--- src/rtl/key_debounce.sv ---
// key_debounce: per-key 2-flop synchroniser, debounce FSM and press/release/toggle outputs.
// Define KEY_DEBOUNCE_REPEAT_EN to add auto-repeat press pulses while a key is held.
module key_debounce #(
  parameter int unsigned N_KEYS          = 4,
  parameter int unsigned DEBOUNCE_CYCLES = 1000000,
  parameter int unsigned CNT_W           = 20,
  parameter int unsigned HOLD_CYCLES     = 50000000,
  parameter int unsigned REPEAT_CYCLES   = 12500000,
  parameter int unsigned HOLD_W          = 26
) (
  input  logic              clock,
  input  logic              reset,
  input  logic [N_KEYS-1:0] key_n,
  output logic [N_KEYS-1:0] key_level,
  output logic [N_KEYS-1:0] key_press,
  output logic [N_KEYS-1:0] key_release,
  output logic [N_KEYS-1:0] key_toggle
);

  typedef enum logic [1:0] {
    ST_RELEASED     = 2'd0,
    ST_PRESS_WAIT   = 2'd1,
    ST_PRESSED      = 2'd2,
    ST_RELEASE_WAIT = 2'd3
  } state_t;

  // Synchroniser output is in pressed polarity: 1 = key down.
  logic [N_KEYS-1:0] r_sync1;
  logic [N_KEYS-1:0] r_sync2;

  always_ff @(posedge clock or posedge reset) begin
    if (reset) begin
      r_sync1 <= '0;
      r_sync2 <= '0;
    end else begin
      r_sync1 <= ~key_n;
      r_sync2 <= r_sync1;
    end
  end

  for (genvar k = 0; k < N_KEYS; k++) begin : g_key
    state_t           r_state;
    state_t           w_state_nxt;
    logic [CNT_W-1:0] r_cnt;
    logic [CNT_W-1:0] w_cnt_nxt;
    logic             r_level;
    logic             r_press;
    logic             r_release;
    logic             r_toggle;
    logic             w_s;
    logic             w_cnt_done;
    logic             w_press_ev;
    logic             w_release_ev;
    logic             w_rep_ev;

    assign w_s        = r_sync2[k];
    assign w_cnt_done = (r_cnt == CNT_W'(DEBOUNCE_CYCLES - 1));

    always_ff @(posedge clock or posedge reset) begin
      if (reset) r_state <= ST_RELEASED;
      else       r_state <= w_state_nxt;
    end

    always_comb begin
      w_state_nxt = r_state;
      case (r_state)
        ST_RELEASED:     if (w_s)              w_state_nxt = ST_PRESS_WAIT;
        ST_PRESS_WAIT:   if (!w_s)             w_state_nxt = ST_RELEASED;
                         else if (w_cnt_done)  w_state_nxt = ST_PRESSED;
        ST_PRESSED:      if (!w_s)             w_state_nxt = ST_RELEASE_WAIT;
        ST_RELEASE_WAIT: if (w_s)              w_state_nxt = ST_PRESSED;
                         else if (w_cnt_done)  w_state_nxt = ST_RELEASED;
        default:                               w_state_nxt = ST_RELEASED;
      endcase
    end

    // Counter update and accept events; the counter clears on every transition.
    always_comb begin
      w_cnt_nxt    = r_cnt;
      w_press_ev   = 1'b0;
      w_release_ev = 1'b0;
      case (r_state)
        ST_RELEASED: begin
          if (w_s) w_cnt_nxt = CNT_W'(1);
        end
        ST_PRESS_WAIT: begin
          if (!w_s) begin
            w_cnt_nxt = '0;
          end else if (w_cnt_done) begin
            w_cnt_nxt  = '0;
            w_press_ev = 1'b1;
          end else begin
            w_cnt_nxt = r_cnt + CNT_W'(1);
          end
        end
        ST_PRESSED: begin
          if (!w_s) w_cnt_nxt = CNT_W'(1);
        end
        ST_RELEASE_WAIT: begin
          if (w_s) begin
            w_cnt_nxt = '0;
          end else if (w_cnt_done) begin
            w_cnt_nxt    = '0;
            w_release_ev = 1'b1;
          end else begin
            w_cnt_nxt = r_cnt + CNT_W'(1);
          end
        end
        default: w_cnt_nxt = '0;
      endcase
    end

`ifdef KEY_DEBOUNCE_REPEAT_EN
    logic [HOLD_W-1:0] r_hold;
    logic [HOLD_W-1:0] w_hold_nxt;
    logic              r_rpt;
    logic              w_rpt_nxt;
    logic [HOLD_W-1:0] w_hold_lim;

    // First repeat waits HOLD_CYCLES, later ones REPEAT_CYCLES.
    assign w_hold_lim = r_rpt ? HOLD_W'(REPEAT_CYCLES - 1) : HOLD_W'(HOLD_CYCLES - 1);

    always_comb begin
      w_hold_nxt = '0;
      w_rpt_nxt  = 1'b0;
      w_rep_ev   = 1'b0;
      if (r_state == ST_PRESSED && w_s) begin
        if (r_hold == w_hold_lim) begin
          w_rep_ev  = 1'b1;
          w_rpt_nxt = 1'b1;
        end else begin
          w_hold_nxt = r_hold + HOLD_W'(1);
          w_rpt_nxt  = r_rpt;
        end
      end
    end

    always_ff @(posedge clock or posedge reset) begin
      if (reset) begin
        r_hold <= '0;
        r_rpt  <= 1'b0;
      end else begin
        r_hold <= w_hold_nxt;
        r_rpt  <= w_rpt_nxt;
      end
    end
`else
    logic w_unused_cfg;
    assign w_rep_ev     = 1'b0;
    assign w_unused_cfg = ^{HOLD_W'(HOLD_CYCLES), HOLD_W'(REPEAT_CYCLES)};
`endif

    always_ff @(posedge clock or posedge reset) begin
      if (reset) begin
        r_cnt     <= '0;
        r_level   <= 1'b0;
        r_press   <= 1'b0;
        r_release <= 1'b0;
        r_toggle  <= 1'b0;
      end else begin
        r_cnt     <= w_cnt_nxt;
        r_press   <= w_press_ev | w_rep_ev;
        r_release <= w_release_ev;
        if (w_press_ev) begin
          r_level  <= 1'b1;
          r_toggle <= ~r_toggle;
        end else if (w_release_ev) begin
          r_level <= 1'b0;
        end
      end
    end

    assign key_level[k]   = r_level;
    assign key_press[k]   = r_press;
    assign key_release[k] = r_release;
    assign key_toggle[k]  = r_toggle;
  end

endmodule

--- config.mk ---
export PLATFORM = ihp-sg13g2
export DESIGN_NAME = key_debounce
export DESIGN_NICKNAME = d
export VERILOG_FILES = /design/src/rtl/key_debounce.sv
export SDC_FILE = /design/constraint.sdc
export NUM_CORES = 1
export LEC_CHECK = 0
export CAP_MARGIN = 5
export CORE_ASPECT_RATIO = 1.4
export CORE_MARGIN = 20
export CORE_UTILIZATION = 35
export DETAILED_ROUTE_END_ITERATION = 10
export DONT_BUFFER_PORTS = 1
export PLACE_DENSITY_LB_ADDON = 0.15
export SLEW_MARGIN = 15
export SYNTH_ARGS = -nofsm -noshare
export SYNTH_HDL_FRONTEND = slang
export SYNTH_SLANG_ARGS = --single-unit
--- constraint.sdc ---
create_clock -name clock -period 3.3 [get_ports clock]
set_clock_uncertainty 0.2 [all_clocks]
set_input_delay 0.33 -clock clock [delete_from_list [all_inputs] [get_ports clock]]
set_output_delay 0.33 -clock clock [all_outputs]
set_load 0.01 [all_outputs]
==> flow_results.xml, run 1 <==
<?xml version="1.0" encoding="UTF-8"?>
<metrics>
  <group name="status">
    <metric name="status" unit="">finished, violations left</metric>
    <metric name="violated_checks" unit="">hold timing, fanout limit</metric>
  </group>
  <group name="global_route">
    <metric name="grt_start_max_net_pins" unit="">17</metric>
    <metric name="overflow" unit="">0</metric>
    <metric name="first_global_vias" unit="">4950</metric>
    <metric name="groute.usage.overall" unit="%">5.45</metric>
    <metric name="grt_first_pass_wirelength" unit="um">30700</metric>
    <metric name="grt_antenna_before_repair" unit="">0</metric>
  </group>
  <group name="layout">
    <metric name="final.fill_count" unit="">1961</metric>
    <metric name="num-nets-final" unit="">727</metric>
    <metric name="antenna_cells_inserted" unit="">0</metric>
    <metric name="post_layout_nonfiller_instances" unit="">719</metric>
    <metric name="final_area" unit="um2">11700</metric>
    <metric name="syn_to_final_growth" unit="%">5.23</metric>
    <metric name="layout.area.seq" unit="um2">5490</metric>
    <metric name="layout-drive-gt1-share" unit="%">4.17</metric>
    <metric name="multi_input_comb_area" unit="um2">4770</metric>
  </group>
  <group name="synth">
    <metric name="synth.mux.area_fraction" unit="%">0.163</metric>
    <metric name="synth_comb_area_leader" unit="">simple AND/OR/NAND/NOR gates</metric>
    <metric name="flops_latches_synth" unit="">112</metric>
    <metric name="yosys.area_share.simple" unit="%">28.4</metric>
    <metric name="synth_seq_area_share" unit="%">49.3</metric>
    <metric name="synth_compound_area_share" unit="%">11.1</metric>
    <metric name="synthXorXnorAreaFrac" unit="%">3.26</metric>
    <metric name="ys.warnings.count" unit="">1</metric>
    <metric name="synth_cell_type_count" unit="">33</metric>
    <metric name="syn_nets" unit="">725</metric>
    <metric name="synth.cell_area" unit="um2">11100</metric>
    <metric name="number_of_instances_in_the_synthesized_netlist" unit="">719</metric>
    <metric name="postSynthAreaPerCell" unit="um2">15.5</metric>
  </group>
  <group name="critical_path">
    <metric name="timing.critical_path.slowest_stage_cell" unit="">nand4_1</metric>
    <metric name="timing_worst_setup_path_type" unit="">flip-flop to flip-flop</metric>
    <metric name="cp_slowest_stage_delay" unit="ns">0.36</metric>
    <metric name="cp-start-kind" unit="">flip-flop</metric>
    <metric name="worstSetupEndpointType" unit="">flip-flop</metric>
    <metric name="worstPathCellList" unit="">nand4_1 -&gt; nor3_2 -&gt; nand4_1 -&gt; buf_1 -&gt; nand4_1 -&gt; a22oi_1</metric>
    <metric name="critical_path_arrival" unit="ns">1.84</metric>
    <metric name="crit_required" unit="ns">3.28</metric>
    <metric name="crit_path_max_fanout" unit="">8</metric>
    <metric name="cp_common_cell" unit="">nand4_1</metric>
  </group>
  <group name="cts">
    <metric name="clock_network_latency_to_the_later_pin_of_the_worst_skew_pair" unit="ns">0.31</metric>
    <metric name="clkSinkCount" unit="">112</metric>
    <metric name="cts_hold_buf" unit="">7</metric>
    <metric name="cts_made_buffers" unit="">17</metric>
    <metric name="worst_setup_hold_path_clk_slew" unit="ns">0.03</metric>
    <metric name="clockRootBuffer" unit="">buf_8</metric>
    <metric name="post_cts_repair_resize_count" unit="">0</metric>
    <metric name="postCtsSetupRepairBufs" unit="">0</metric>
    <metric name="h-tree-depth" unit="">4</metric>
    <metric name="tritoncts" unit="">done</metric>
    <metric name="clock_path_buffers" unit="">2</metric>
  </group>
  <group name="route">
    <metric name="routedWlPerCell" unit="um">26.0</metric>
    <metric name="wl_metal2" unit="um">10500</metric>
    <metric name="drtAntennaViolNets" unit="">0</metric>
    <metric name="total_wirelength" unit="um">18700</metric>
    <metric name="metal4WireLength" unit="um">489</metric>
    <metric name="vias" unit="">5068</metric>
    <metric name="first_pass_iters" unit="">4</metric>
    <metric name="detailroute.wirelength.metal3" unit="um">7710</metric>
    <metric name="route.detailed.drc" unit="">0</metric>
    <metric name="routed_via_density" unit="">7.05</metric>
    <metric name="initialDrtViolationCount" unit="">219</metric>
  </group>
  <group name="place">
    <metric name="portBuffers" unit="">0</metric>
    <metric name="finalWeightedCongestion" unit="">0.483</metric>
    <metric name="placed_area" unit="um2">10900</metric>
    <metric name="place.detailed.hpwl" unit="um">13700</metric>
    <metric name="place.detailed.instances" unit="">695</metric>
  </group>
  <group name="timing">
    <metric name="max_slew_margin" unit="%">84.7</metric>
    <metric name="post_route_setup_tns" unit="ns">0</metric>
    <metric name="drv_fanout" unit="">1</metric>
    <metric name="worst_hold_slack" unit="ns">-0.00353</metric>
    <metric name="unrepaired_setup_endpoints_after_global_routing" unit="">no</metric>
    <metric name="timing_max_transition_violations_final" unit="">0</metric>
    <metric name="fmaxAchievable" unit="GHz">0.536</metric>
    <metric name="timing.final.crit_period" unit="ns">1.87</metric>
    <metric name="report.final.hold_viol_count" unit="">1</metric>
    <metric name="period_share" unit="%">56.5</metric>
    <metric name="final-setup-viol-count" unit="">0</metric>
    <metric name="worstMarginPinSlew" unit="ns">0.383</metric>
  </group>
  <group name="die">
    <metric name="initial_utilization" unit="%">35.7</metric>
    <metric name="tapCellCount" unit="">0</metric>
    <metric name="die_width" unit="um">191</metric>
    <metric name="fp.dieH" unit="um">251</metric>
    <metric name="num_rows" unit="">55</metric>
    <metric name="ios" unit="">22</metric>
    <metric name="dieArea" unit="um2">47900</metric>
    <metric name="floorplan.core_area" unit="um2">31200</metric>
  </group>
  <group name="power">
    <metric name="worst_supply_voltage_drop_on_vdd" unit="V">0.00272</metric>
    <metric name="power.density_cell_area" unit="nW/um2">262</metric>
    <metric name="leakage" unit="nW">1270</metric>
  </group>
  <group name="job">
    <metric name="max_cap_violations" unit="">0</metric>
  </group>
  <group name="hold_path">
    <metric name="hold_path_class" unit="">flip-flop to flip-flop</metric>
  </group>
</metrics>
synthesized netlist by cell type:
cell	instances	area, um2
or4_1	4	58.1
nor4_1	17	185
buf_2	16	145
nor2_2	2	21.8
a21oi_1	24	218
xor2_1	18	261
o21ai_1	77	699
buf_8	2	47.2
nor3_2	5	81.6
nand2_1	51	370
a22oi_1	22	239
nand3b_1	9	114
buf_16	1	45.4
nand4_1	42	457
buf_4	1	14.5
nor2_1	59	428
and2_1	14	127
nand3_1	79	717
nor4_2	4	87.1
nor2b_1	2	18.1
a21o_1	6	76.2
mux2_1	1	18.1
nand2b_1	10	90.7
and3_2	2	25.4
and4_1	7	102
or3_1	5	63.5
xnor2_1	7	102
inv_1	47	256
or2_1	5	45.4
nor3_1	13	118
dfrbpq_1	112	5490
and3_1	4	50.8
buf_1	51	370
final timing paths:
kind,depth (start not counted),slack [ns],to,start
min,0,-0.004,r_sync2[3],r_sync1[3]
min in group asynchronous,2,0.20,g_key[0].r_cnt[15],reset
max,6,1.43,g_key[0].r_cnt[19],g_key[0].r_cnt[1]
max in group asynchronous,4,2.05,g_key[2].r_cnt[15],reset
min reg2reg,0,-0.004,r_sync2[3],r_sync1[3]
max reg2reg,6,1.43,g_key[0].r_cnt[19],g_key[0].r_cnt[1]
logic make-up (layout without fill, tap and decap cells):
family                 count (synthesis)  in the layout
AO/OA/AOI/OAI                        129            129
XOR/XNOR                              25             25
buffers and inverters                118            118
flip-flops                           112            112
multiplexers                           1              1
AND/OR/NAND/NOR                      334            334
per-stage QoR:
| stage | power [mW] | worst slack [ns] | util [%] |
|---|---|---|---|
| final | 3.07 | 1.43 | 37.5 |
| after global routing | 3.17 | 1.27 | 37.5 |
| after CTS | 3.11 | 1.43 | 37.5 |
| after detailed placement | 1.98 | 1.47 | 34.8 |
| after global placement | 1.97 | 1.54 | 34.8 |
| after floorplan | 1.97 | 0.640 | - |
placed cells by master, fill, tap and decap left out, types with 5 or more instances in the layout:
master	instances
or2_1	5
nand3b_1	9
dlygate4sd3_1	7
inv_1	47
nor3_1	13
buf_1	47
nand3_1	79
nand2b_1	10
o21ai_1	77
dfrbpq_1	112
xnor2_1	7
or3_1	5
nor2_1	59
a22oi_1	22
nand2_1	51
and4_1	7
nor4_1	17
a21oi_1	24
xor2_1	18
buf_16	16
nor3_2	5
and2_1	14
a21o_1	6
nand4_1	42
sequential cells by signal (all words and copies together), names as in the netlist:
| register | cells |
|---|---|
| g_key.r_state | 8 |
| g_key.r_level | 4 |
| r_sync1 | 4 |
| g_key.r_cnt | 80 |
| g_key.r_release | 4 |
| g_key.r_toggle | 4 |
| g_key.r_press | 4 |
| r_sync2 | 4 |
area by class of cell:
cell class,count,share of cell area (%)
Clock buffer,17,6.39
Inverter,47,2.18
Multi-Input combinational cell,489,40.7
Sequential cell,112,46.8
Timing Repair Buffer,54,3.89
where the power goes:
group          switching (mW)  internal, mW
sequential             0.0185          1.86
combinational          0.0625        0.0278
clock                   0.377         0.726
total                   0.458          2.61
layer usage:
layer	vias to the layer above	GRT usage (%)	share of wire, %
Metal5	-	0	0
Metal4	0	0.0188	2.6
Metal3	97	7.87	41
Metal2	2375	14.7	56
Metal1	2596	-	-
critical path: cells and delay by family (launching register included):
family,cells,cell delay (ns)
AOI/OAI and AO/OA,1,0.08
buffers and inverters,1,0.22
DFF,1,0.24
and+or+nand+nor,4,0.99
No activity file was read; power rests on OpenSTA's default activity.
==> inputs of run 2 (changes only) <==
Clock period 3.3 ns to 1.8 ns, I/O delays scaled along.
==> run 2 against run 1 <==
Against the previous run:
- die area unchanged
- non-clock buffer count increased by 25
- critical path type unchanged
- the run ends with fanout limit unresolved
- first-iteration DRC count decreased by 8.7%
==> flow_results.xml, run 2 (synthesized netlist as in run 1, its figures left out) <==
<?xml version="1.0" encoding="UTF-8"?>
<metrics>
  <group name="route">
    <metric name="routed_via_density" unit="">6.73</metric>
    <metric name="total_wirelength" unit="um">18700</metric>
    <metric name="routedWlPerCell" unit="um">25.1</metric>
    <metric name="route.detailed.drc" unit="">0</metric>
    <metric name="vias" unit="">5006</metric>
    <metric name="wl_metal2" unit="um">10800</metric>
    <metric name="metal4WireLength" unit="um">357</metric>
    <metric name="detailroute.wirelength.metal3" unit="um">7490</metric>
    <metric name="initialDrtViolationCount" unit="">200</metric>
    <metric name="first_pass_iters" unit="">4</metric>
    <metric name="drtAntennaViolNets" unit="">0</metric>
  </group>
  <group name="critical_path">
    <metric name="worstSetupEndpointType" unit="">flip-flop</metric>
    <metric name="crit_required" unit="ns">1.78</metric>
    <metric name="cp-start-kind" unit="">flip-flop</metric>
    <metric name="critical_path_arrival" unit="ns">1.57</metric>
    <metric name="reg2regPathDepth" unit="">7</metric>
    <metric name="rr_endpoint" unit="">g_key[1].r_cnt[17]</metric>
    <metric name="timing_worst_setup_path_type" unit="">flip-flop to flip-flop</metric>
    <metric name="crit_start" unit="">g_key[1].r_cnt[14]</metric>
    <metric name="regToRegStartpoint" unit="">g_key[1].r_cnt[14]</metric>
    <metric name="timing.critical_path.to" unit="">g_key[1].r_cnt[17]</metric>
    <metric name="reg2reg_slack" unit="ns">0.21</metric>
    <metric name="crit_path_max_fanout" unit="">7</metric>
  </group>
  <group name="die">
    <metric name="ios" unit="">22</metric>
    <metric name="initial_utilization" unit="%">35.7</metric>
    <metric name="fp.dieH" unit="um">251</metric>
    <metric name="floorplan.core_area" unit="um2">31200</metric>
    <metric name="tapCellCount" unit="">0</metric>
    <metric name="dieArea" unit="um2">47900</metric>
    <metric name="die_width" unit="um">191</metric>
    <metric name="num_rows" unit="">55</metric>
  </group>
  <group name="power">
    <metric name="worst_supply_voltage_drop_on_vdd" unit="V">0.00868</metric>
    <metric name="power_frac_comb" unit="%">3.2</metric>
    <metric name="power.share.sequential" unit="%">61.0</metric>
    <metric name="p_sw" unit="uW">834</metric>
    <metric name="power.share.switching" unit="%">14.8</metric>
    <metric name="p_clk_share" unit="%">35.8</metric>
    <metric name="power_report.internal_total" unit="mW">4.80</metric>
    <metric name="power.density_cell_area" unit="nW/um2">471</metric>
    <metric name="leakage" unit="nW">1260</metric>
  </group>
  <group name="timing">
    <metric name="final-setup-viol-count" unit="">0</metric>
    <metric name="period_share" unit="%">88.4</metric>
    <metric name="fmaxAchievable" unit="GHz">0.629</metric>
    <metric name="worstMarginPinSlew" unit="ns">0.375</metric>
    <metric name="timing_max_transition_violations_final" unit="">0</metric>
    <metric name="timing.final.crit_period" unit="ns">1.59</metric>
    <metric name="setup_ws" unit="ns">0.209</metric>
    <metric name="post_route_setup_tns" unit="ns">0</metric>
    <metric name="report.final.hold_viol_count" unit="">0</metric>
    <metric name="drv_fanout" unit="">1</metric>
    <metric name="unrepaired_setup_endpoints_after_global_routing" unit="">no</metric>
    <metric name="max_slew_margin" unit="%">85.1</metric>
  </group>
  <group name="layout">
    <metric name="syn_to_final_growth" unit="%">7.46</metric>
    <metric name="mostFrequentLayoutCells" unit="">112 x dfrbpq_1, 79 x nand3_1, 77 x o21ai_1</metric>
    <metric name="layout_top_registers" unit="">g_key.r_cnt (80), g_key.r_state (8)</metric>
    <metric name="post_layout_nonfiller_instances" unit="">744</metric>
    <metric name="layout.area.seq" unit="um2">5490</metric>
    <metric name="multi_input_comb_area" unit="um2">4770</metric>
    <metric name="finish.utilization" unit="%">38.3</metric>
    <metric name="largest_reg_flops" unit="">80</metric>
    <metric name="antenna_cells_inserted" unit="">0</metric>
    <metric name="layout-drive-gt1-share" unit="%">5.11</metric>
    <metric name="most_common_cell_after_layout_fill_and_taps_aside" unit="">dfrbpq_1</metric>
    <metric name="final.fill_count" unit="">1967</metric>
    <metric name="largest_register" unit="">g_key.r_cnt</metric>
    <metric name="num-nets-final" unit="">752</metric>
  </group>
  <group name="cts">
    <metric name="clkSinkCount" unit="">112</metric>
    <metric name="clockRootBuffer" unit="">buf_8</metric>
    <metric name="post_cts_repair_resize_count" unit="">0</metric>
    <metric name="h-tree-depth" unit="">4</metric>
    <metric name="cts_made_buffers" unit="">17</metric>
    <metric name="tritoncts" unit="">done</metric>
    <metric name="postCtsSetupRepairBufs" unit="">0</metric>
    <metric name="cts_hold_buf" unit="">9</metric>
    <metric name="clock_path_buffers" unit="">2</metric>
    <metric name="clock_network_latency_to_the_later_pin_of_the_worst_skew_pair" unit="ns">0.32</metric>
    <metric name="worst_setup_hold_path_clk_slew" unit="ns">0.03</metric>
  </group>
  <group name="place">
    <metric name="dpl_worst_slack" unit="ns">0.196</metric>
    <metric name="finalWeightedCongestion" unit="">0.488</metric>
    <metric name="place.detailed.hpwl" unit="um">14100</metric>
    <metric name="portBuffers" unit="">0</metric>
    <metric name="place.detailed.instances" unit="">718</metric>
  </group>
  <group name="global_route">
    <metric name="grt_antenna_before_repair" unit="">0</metric>
    <metric name="overflow" unit="">0</metric>
    <metric name="grt_start_max_net_pins" unit="">17</metric>
    <metric name="grt_first_pass_wirelength" unit="um">30500</metric>
    <metric name="groute.usage.overall" unit="%">5.44</metric>
    <metric name="first_global_vias" unit="">4912</metric>
  </group>
  <group name="hold_path">
    <metric name="hold_depth" unit="">2</metric>
    <metric name="holdCritStartpoint" unit="">key_n[0]</metric>
    <metric name="hold_path_class" unit="">input pin to flip-flop</metric>
  </group>
  <group name="status">
    <metric name="status" unit="">finished, violations left</metric>
    <metric name="violated_checks" unit="">fanout limit</metric>
  </group>
  <group name="job">
    <metric name="max_cap_violations" unit="">0</metric>
  </group>
</metrics>
## run 2: changes by cell type in the layout (fill, tap and decap cells not counted)
cell and change:
buf_4 +1, buf_2 +4, dlygate4sd3_1 +2, buf_1 +16, inv_2 +1, buf_8 +2, inv_1 -1
## run 2: final cells by class
type	instances	area share (%)
Sequential cell	112	45.8
Timing Repair Buffer	79	5.87
Clock buffer	17	6.26
Inverter	47	2.15
Multi-Input combinational cell	489	39.9
## run 2: how the worst min path moves through the flow
| stage | end |
|---|---|
| after CTS | r_sync1[0] |
| after global placement | r_sync2[0] |
| after detailed placement | r_sync2[1] |
| final | r_sync1[0] |
| after floorplan | r_sync2[0] |
| after global routing | g_key[1].r_release |
## run 2: metrics by stage
| stage | hold slack, ns | cell area [um2] | total power, mW |
|---|---|---|---|
| after detailed placement | -0.0147 | 11100 | 3.64 |
| after global placement | -0.0149 | 11100 | 3.63 |
| final | 0.0791 | 12000 | 5.63 |
| after CTS | 0.0614 | 12000 | 5.68 |
| after global routing | 0.0334 | 12000 | 5.80 |
| after floorplan | -0.0164 | 11100 | 3.60 |
## run 2: per-layer routing
| metal | vias up | GRT usage (%) | share of wire [%] |
|---|---|---|---|
| Metal1 | 2643 | - | - |
| Metal2 | 2279 | 14.9 | 58 |
| Metal3 | 84 | 7.73 | 40 |
| Metal4 | 0 | 0 | 1.9 |
| Metal5 | - | 0 | 0 |
## run 2: power groups by stage
| stage | logic [mW] | registers (mW) | clock network (mW) |
|---|---|---|---|
| 2_1_floorplan | 0.153 | 3.45 | 0 |
| 3_3_place_gp | 0.167 | 3.46 | 0 |
| 3_5_place_dp | 0.170 | 3.47 | 0 |
| 4_1_cts | 0.183 | 3.43 | 2.06 |
| 5_1_grt | 0.203 | 3.44 | 2.17 |
| 6_report | 0.180 | 3.44 | 2.02 |
## run 2: critical path, cell delays in order (launching register included)
cell	delay, ns
dfrbpq_1	0.21
nand3_1	0.16
nor4_1	0.23
nand3_1	0.16
buf_1	0.17
buf_1	0.17
nand4_1	0.08
nand3_1	0.08
==> inputs of run 3 (changes only) <==
Clock period 1.8 ns to 2 ns, I/O delays scaled along.
==> run 3 against run 2 <==
Against the previous run:
- the run still ends with fanout limit unresolved
- combinational power shrank 14%
- utilization down 0.49 points
- count of clock-buffer cells in the layout did not move
- via count decreased by 0.90%
- clock power is 9.9% lower
- total power fell by 10%
- critical endpoint is now g_key[1].r_cnt[18]
- largest power group unchanged
==> flow_results.xml, run 3 (synthesized netlist as in run 1, its figures left out) <==
<?xml version="1.0" encoding="UTF-8"?>
<metrics>
  <group name="critical_path">
    <metric name="crit_required" unit="ns">1.98</metric>
    <metric name="worstSetupEndpointType" unit="">flip-flop</metric>
    <metric name="crit_path_max_fanout" unit="">7</metric>
    <metric name="worstPathCellList" unit="">nand4_1 -&gt; nor4_2 -&gt; buf_1 -&gt; and2_1 -&gt; nand3_1 -&gt; a22oi_1</metric>
    <metric name="timing.critical_path.slowest_stage_cell" unit="">nor4_2</metric>
    <metric name="cp_slowest_stage_delay" unit="ns">0.36</metric>
    <metric name="reg2regPathDepth" unit="">6</metric>
    <metric name="critical_path_arrival" unit="ns">1.75</metric>
    <metric name="timing_worst_setup_path_type" unit="">flip-flop to flip-flop</metric>
    <metric name="cp-start-kind" unit="">flip-flop</metric>
  </group>
  <group name="layout">
    <metric name="most_common_cell_after_layout_fill_and_taps_aside" unit="">dfrbpq_1</metric>
    <metric name="layout_top_registers" unit="">g_key.r_cnt (80), g_key.r_state (8)</metric>
    <metric name="finish.utilization" unit="%">37.8</metric>
    <metric name="largest_register" unit="">g_key.r_cnt</metric>
    <metric name="num-nets-final" unit="">735</metric>
    <metric name="mostFrequentLayoutCells" unit="">112 x dfrbpq_1, 79 x nand3_1, 77 x o21ai_1</metric>
    <metric name="largest_reg_flops" unit="">80</metric>
    <metric name="antenna_cells_inserted" unit="">0</metric>
    <metric name="layout-drive-gt1-share" unit="%">5.23</metric>
    <metric name="final_area" unit="um2">11800</metric>
    <metric name="post_layout_nonfiller_instances" unit="">727</metric>
    <metric name="syn_to_final_growth" unit="%">6.09</metric>
  </group>
  <group name="timing">
    <metric name="drv_fanout" unit="">1</metric>
    <metric name="fmaxAchievable" unit="GHz">0.566</metric>
    <metric name="post_route_setup_tns" unit="ns">0</metric>
    <metric name="max_slew_margin" unit="%">85.3</metric>
    <metric name="unrepaired_setup_endpoints_after_global_routing" unit="">no</metric>
    <metric name="worstMarginPinSlew" unit="ns">0.369</metric>
    <metric name="period_share" unit="%">88.3</metric>
    <metric name="final-setup-viol-count" unit="">0</metric>
    <metric name="timing.final.crit_period" unit="ns">1.77</metric>
    <metric name="timing_max_transition_violations_final" unit="">0</metric>
    <metric name="report.final.hold_viol_count" unit="">0</metric>
  </group>
  <group name="power">
    <metric name="worst_supply_voltage_drop_on_vdd" unit="V">0.00462</metric>
    <metric name="power_report.internal_total" unit="mW">4.31</metric>
    <metric name="power.density_cell_area" unit="nW/um2">429</metric>
    <metric name="power.share.switching" unit="%">15.0</metric>
    <metric name="p_clk_share" unit="%">36.0</metric>
    <metric name="power.share.sequential" unit="%">61.0</metric>
    <metric name="leakage" unit="nW">1270</metric>
    <metric name="p_sw" unit="uW">758</metric>
    <metric name="power_frac_comb" unit="%">3.0</metric>
  </group>
  <group name="place">
    <metric name="portBuffers" unit="">0</metric>
    <metric name="place.detailed.hpwl" unit="um">13900</metric>
    <metric name="place.detailed.instances" unit="">701</metric>
    <metric name="finalWeightedCongestion" unit="">0.488</metric>
    <metric name="placed_area" unit="um2">10900</metric>
  </group>
  <group name="cts">
    <metric name="tritoncts" unit="">done</metric>
    <metric name="cts_made_buffers" unit="">17</metric>
    <metric name="postCtsSetupRepairBufs" unit="">0</metric>
    <metric name="clock_path_buffers" unit="">2</metric>
    <metric name="post_cts_repair_resize_count" unit="">0</metric>
    <metric name="clockRootBuffer" unit="">buf_8</metric>
    <metric name="clkSinkCount" unit="">112</metric>
    <metric name="h-tree-depth" unit="">4</metric>
    <metric name="clock_network_latency_to_the_later_pin_of_the_worst_skew_pair" unit="ns">0.31</metric>
    <metric name="worst_setup_hold_path_clk_slew" unit="ns">0.03</metric>
  </group>
  <group name="die">
    <metric name="die_width" unit="um">191</metric>
    <metric name="fp.dieH" unit="um">251</metric>
    <metric name="num_rows" unit="">55</metric>
    <metric name="floorplan.core_area" unit="um2">31200</metric>
    <metric name="dieArea" unit="um2">47900</metric>
    <metric name="ios" unit="">22</metric>
    <metric name="tapCellCount" unit="">0</metric>
    <metric name="initial_utilization" unit="%">35.7</metric>
  </group>
  <group name="status">
    <metric name="violated_checks" unit="">fanout limit</metric>
    <metric name="status" unit="">finished, violations left</metric>
  </group>
  <group name="hold_path">
    <metric name="hold_path_class" unit="">input pin to flip-flop</metric>
    <metric name="hold_depth" unit="">2</metric>
  </group>
  <group name="route">
    <metric name="vias" unit="">4961</metric>
    <metric name="routed_via_density" unit="">6.82</metric>
    <metric name="drtAntennaViolNets" unit="">0</metric>
    <metric name="wl_metal2" unit="um">10900</metric>
    <metric name="route.detailed.drc" unit="">0</metric>
    <metric name="first_pass_iters" unit="">4</metric>
    <metric name="detailroute.wirelength.metal3" unit="um">7510</metric>
    <metric name="initialDrtViolationCount" unit="">253</metric>
    <metric name="total_wirelength" unit="um">18500</metric>
    <metric name="metal4WireLength" unit="um">166</metric>
    <metric name="routedWlPerCell" unit="um">25.5</metric>
  </group>
  <group name="global_route">
    <metric name="grt_antenna_before_repair" unit="">0</metric>
    <metric name="first_global_vias" unit="">4980</metric>
    <metric name="groute.usage.overall" unit="%">5.51</metric>
    <metric name="overflow" unit="">0</metric>
    <metric name="grt_start_max_net_pins" unit="">17</metric>
    <metric name="grt_first_pass_wirelength" unit="um">30800</metric>
  </group>
  <group name="job">
    <metric name="max_cap_violations" unit="">0</metric>
  </group>
</metrics>
==> run 3: worst paths after layout <==
| path | from | to | slack (ns) |
|---|---|---|---|
| max in group asynchronous | reset | g_key[1].r_cnt[9] | 0.73 |
| hold reg to reg | g_key[2].r_cnt[19] | g_key[2].r_cnt[19] | 0.11 |
| min in group asynchronous | reset | g_key[2].r_cnt[5] | 0.29 |
| hold / removal | key_n[0] | r_sync1[0] | 0.09 |
| setup reg to reg | g_key[1].r_cnt[1] | g_key[1].r_cnt[18] | 0.23 |
| setup / recovery | g_key[1].r_cnt[1] | g_key[1].r_cnt[18] | 0.23 |
==> run 3: metal layers <==
layer	share of wire, %	GRT usage, %	up-vias
Metal1	-	-	2610
Metal2	59	14.9	2292
Metal3	41	7.99	59
Metal4	0.90	0.0188	0
Metal5	0	0	-
==> run 3: cell type report <==
type | instances | area, um2
sequential | 112 | 5490
timing repair buffer | 62 | 550
clock buffer | 17 | 749
fill | 1953 | 19400
inverter | 47 | 258
multi-input combinational | 489 | 4770
==> run 3: power groups by stage <==
stage | Combinational (mW) | Sequential [mW] | Clock [mW]
after floorplan | 0.137 | 3.11 | 0
after global placement | 0.143 | 3.12 | 0
after detailed placement | 0.146 | 3.12 | 0
after CTS | 0.157 | 3.09 | 1.87
after global routing | 0.176 | 3.09 | 1.95
final | 0.154 | 3.09 | 1.82
==> run 3: through the flow <==
| step | hold slack (ns) | worst slack [ns] | power (mW) |
|---|---|---|---|
| 3_5_place_dp | -0.0155 | 0.245 | 3.26 |
| 4_1_cts | 0.0822 | 0.250 | 5.12 |
| 2_1_floorplan | -0.0164 | 0.411 | 3.24 |
| 6_report | 0.0949 | 0.233 | 5.07 |
| 3_3_place_gp | -0.0155 | 0.293 | 3.26 |
| 5_1_grt | 0.0440 | 0.0815 | 5.22 |
==> run 3: critical path, delay by kind of cell, from the launching register on <==
kind                   cells  cell delay, ns
buffers and inverters      1            0.22
and+or+nand+nor            4            0.90
AOI/OAI and AO/OA          1            0.09
DFF                        1            0.24
==> run 3: what timing repair did <==
action / 4_1_cts / 5_1_grt
hold endpoints to repair: 9 / 0
endpoints found under the setup margin: 0 / 0
hold buffers: 9 / 0
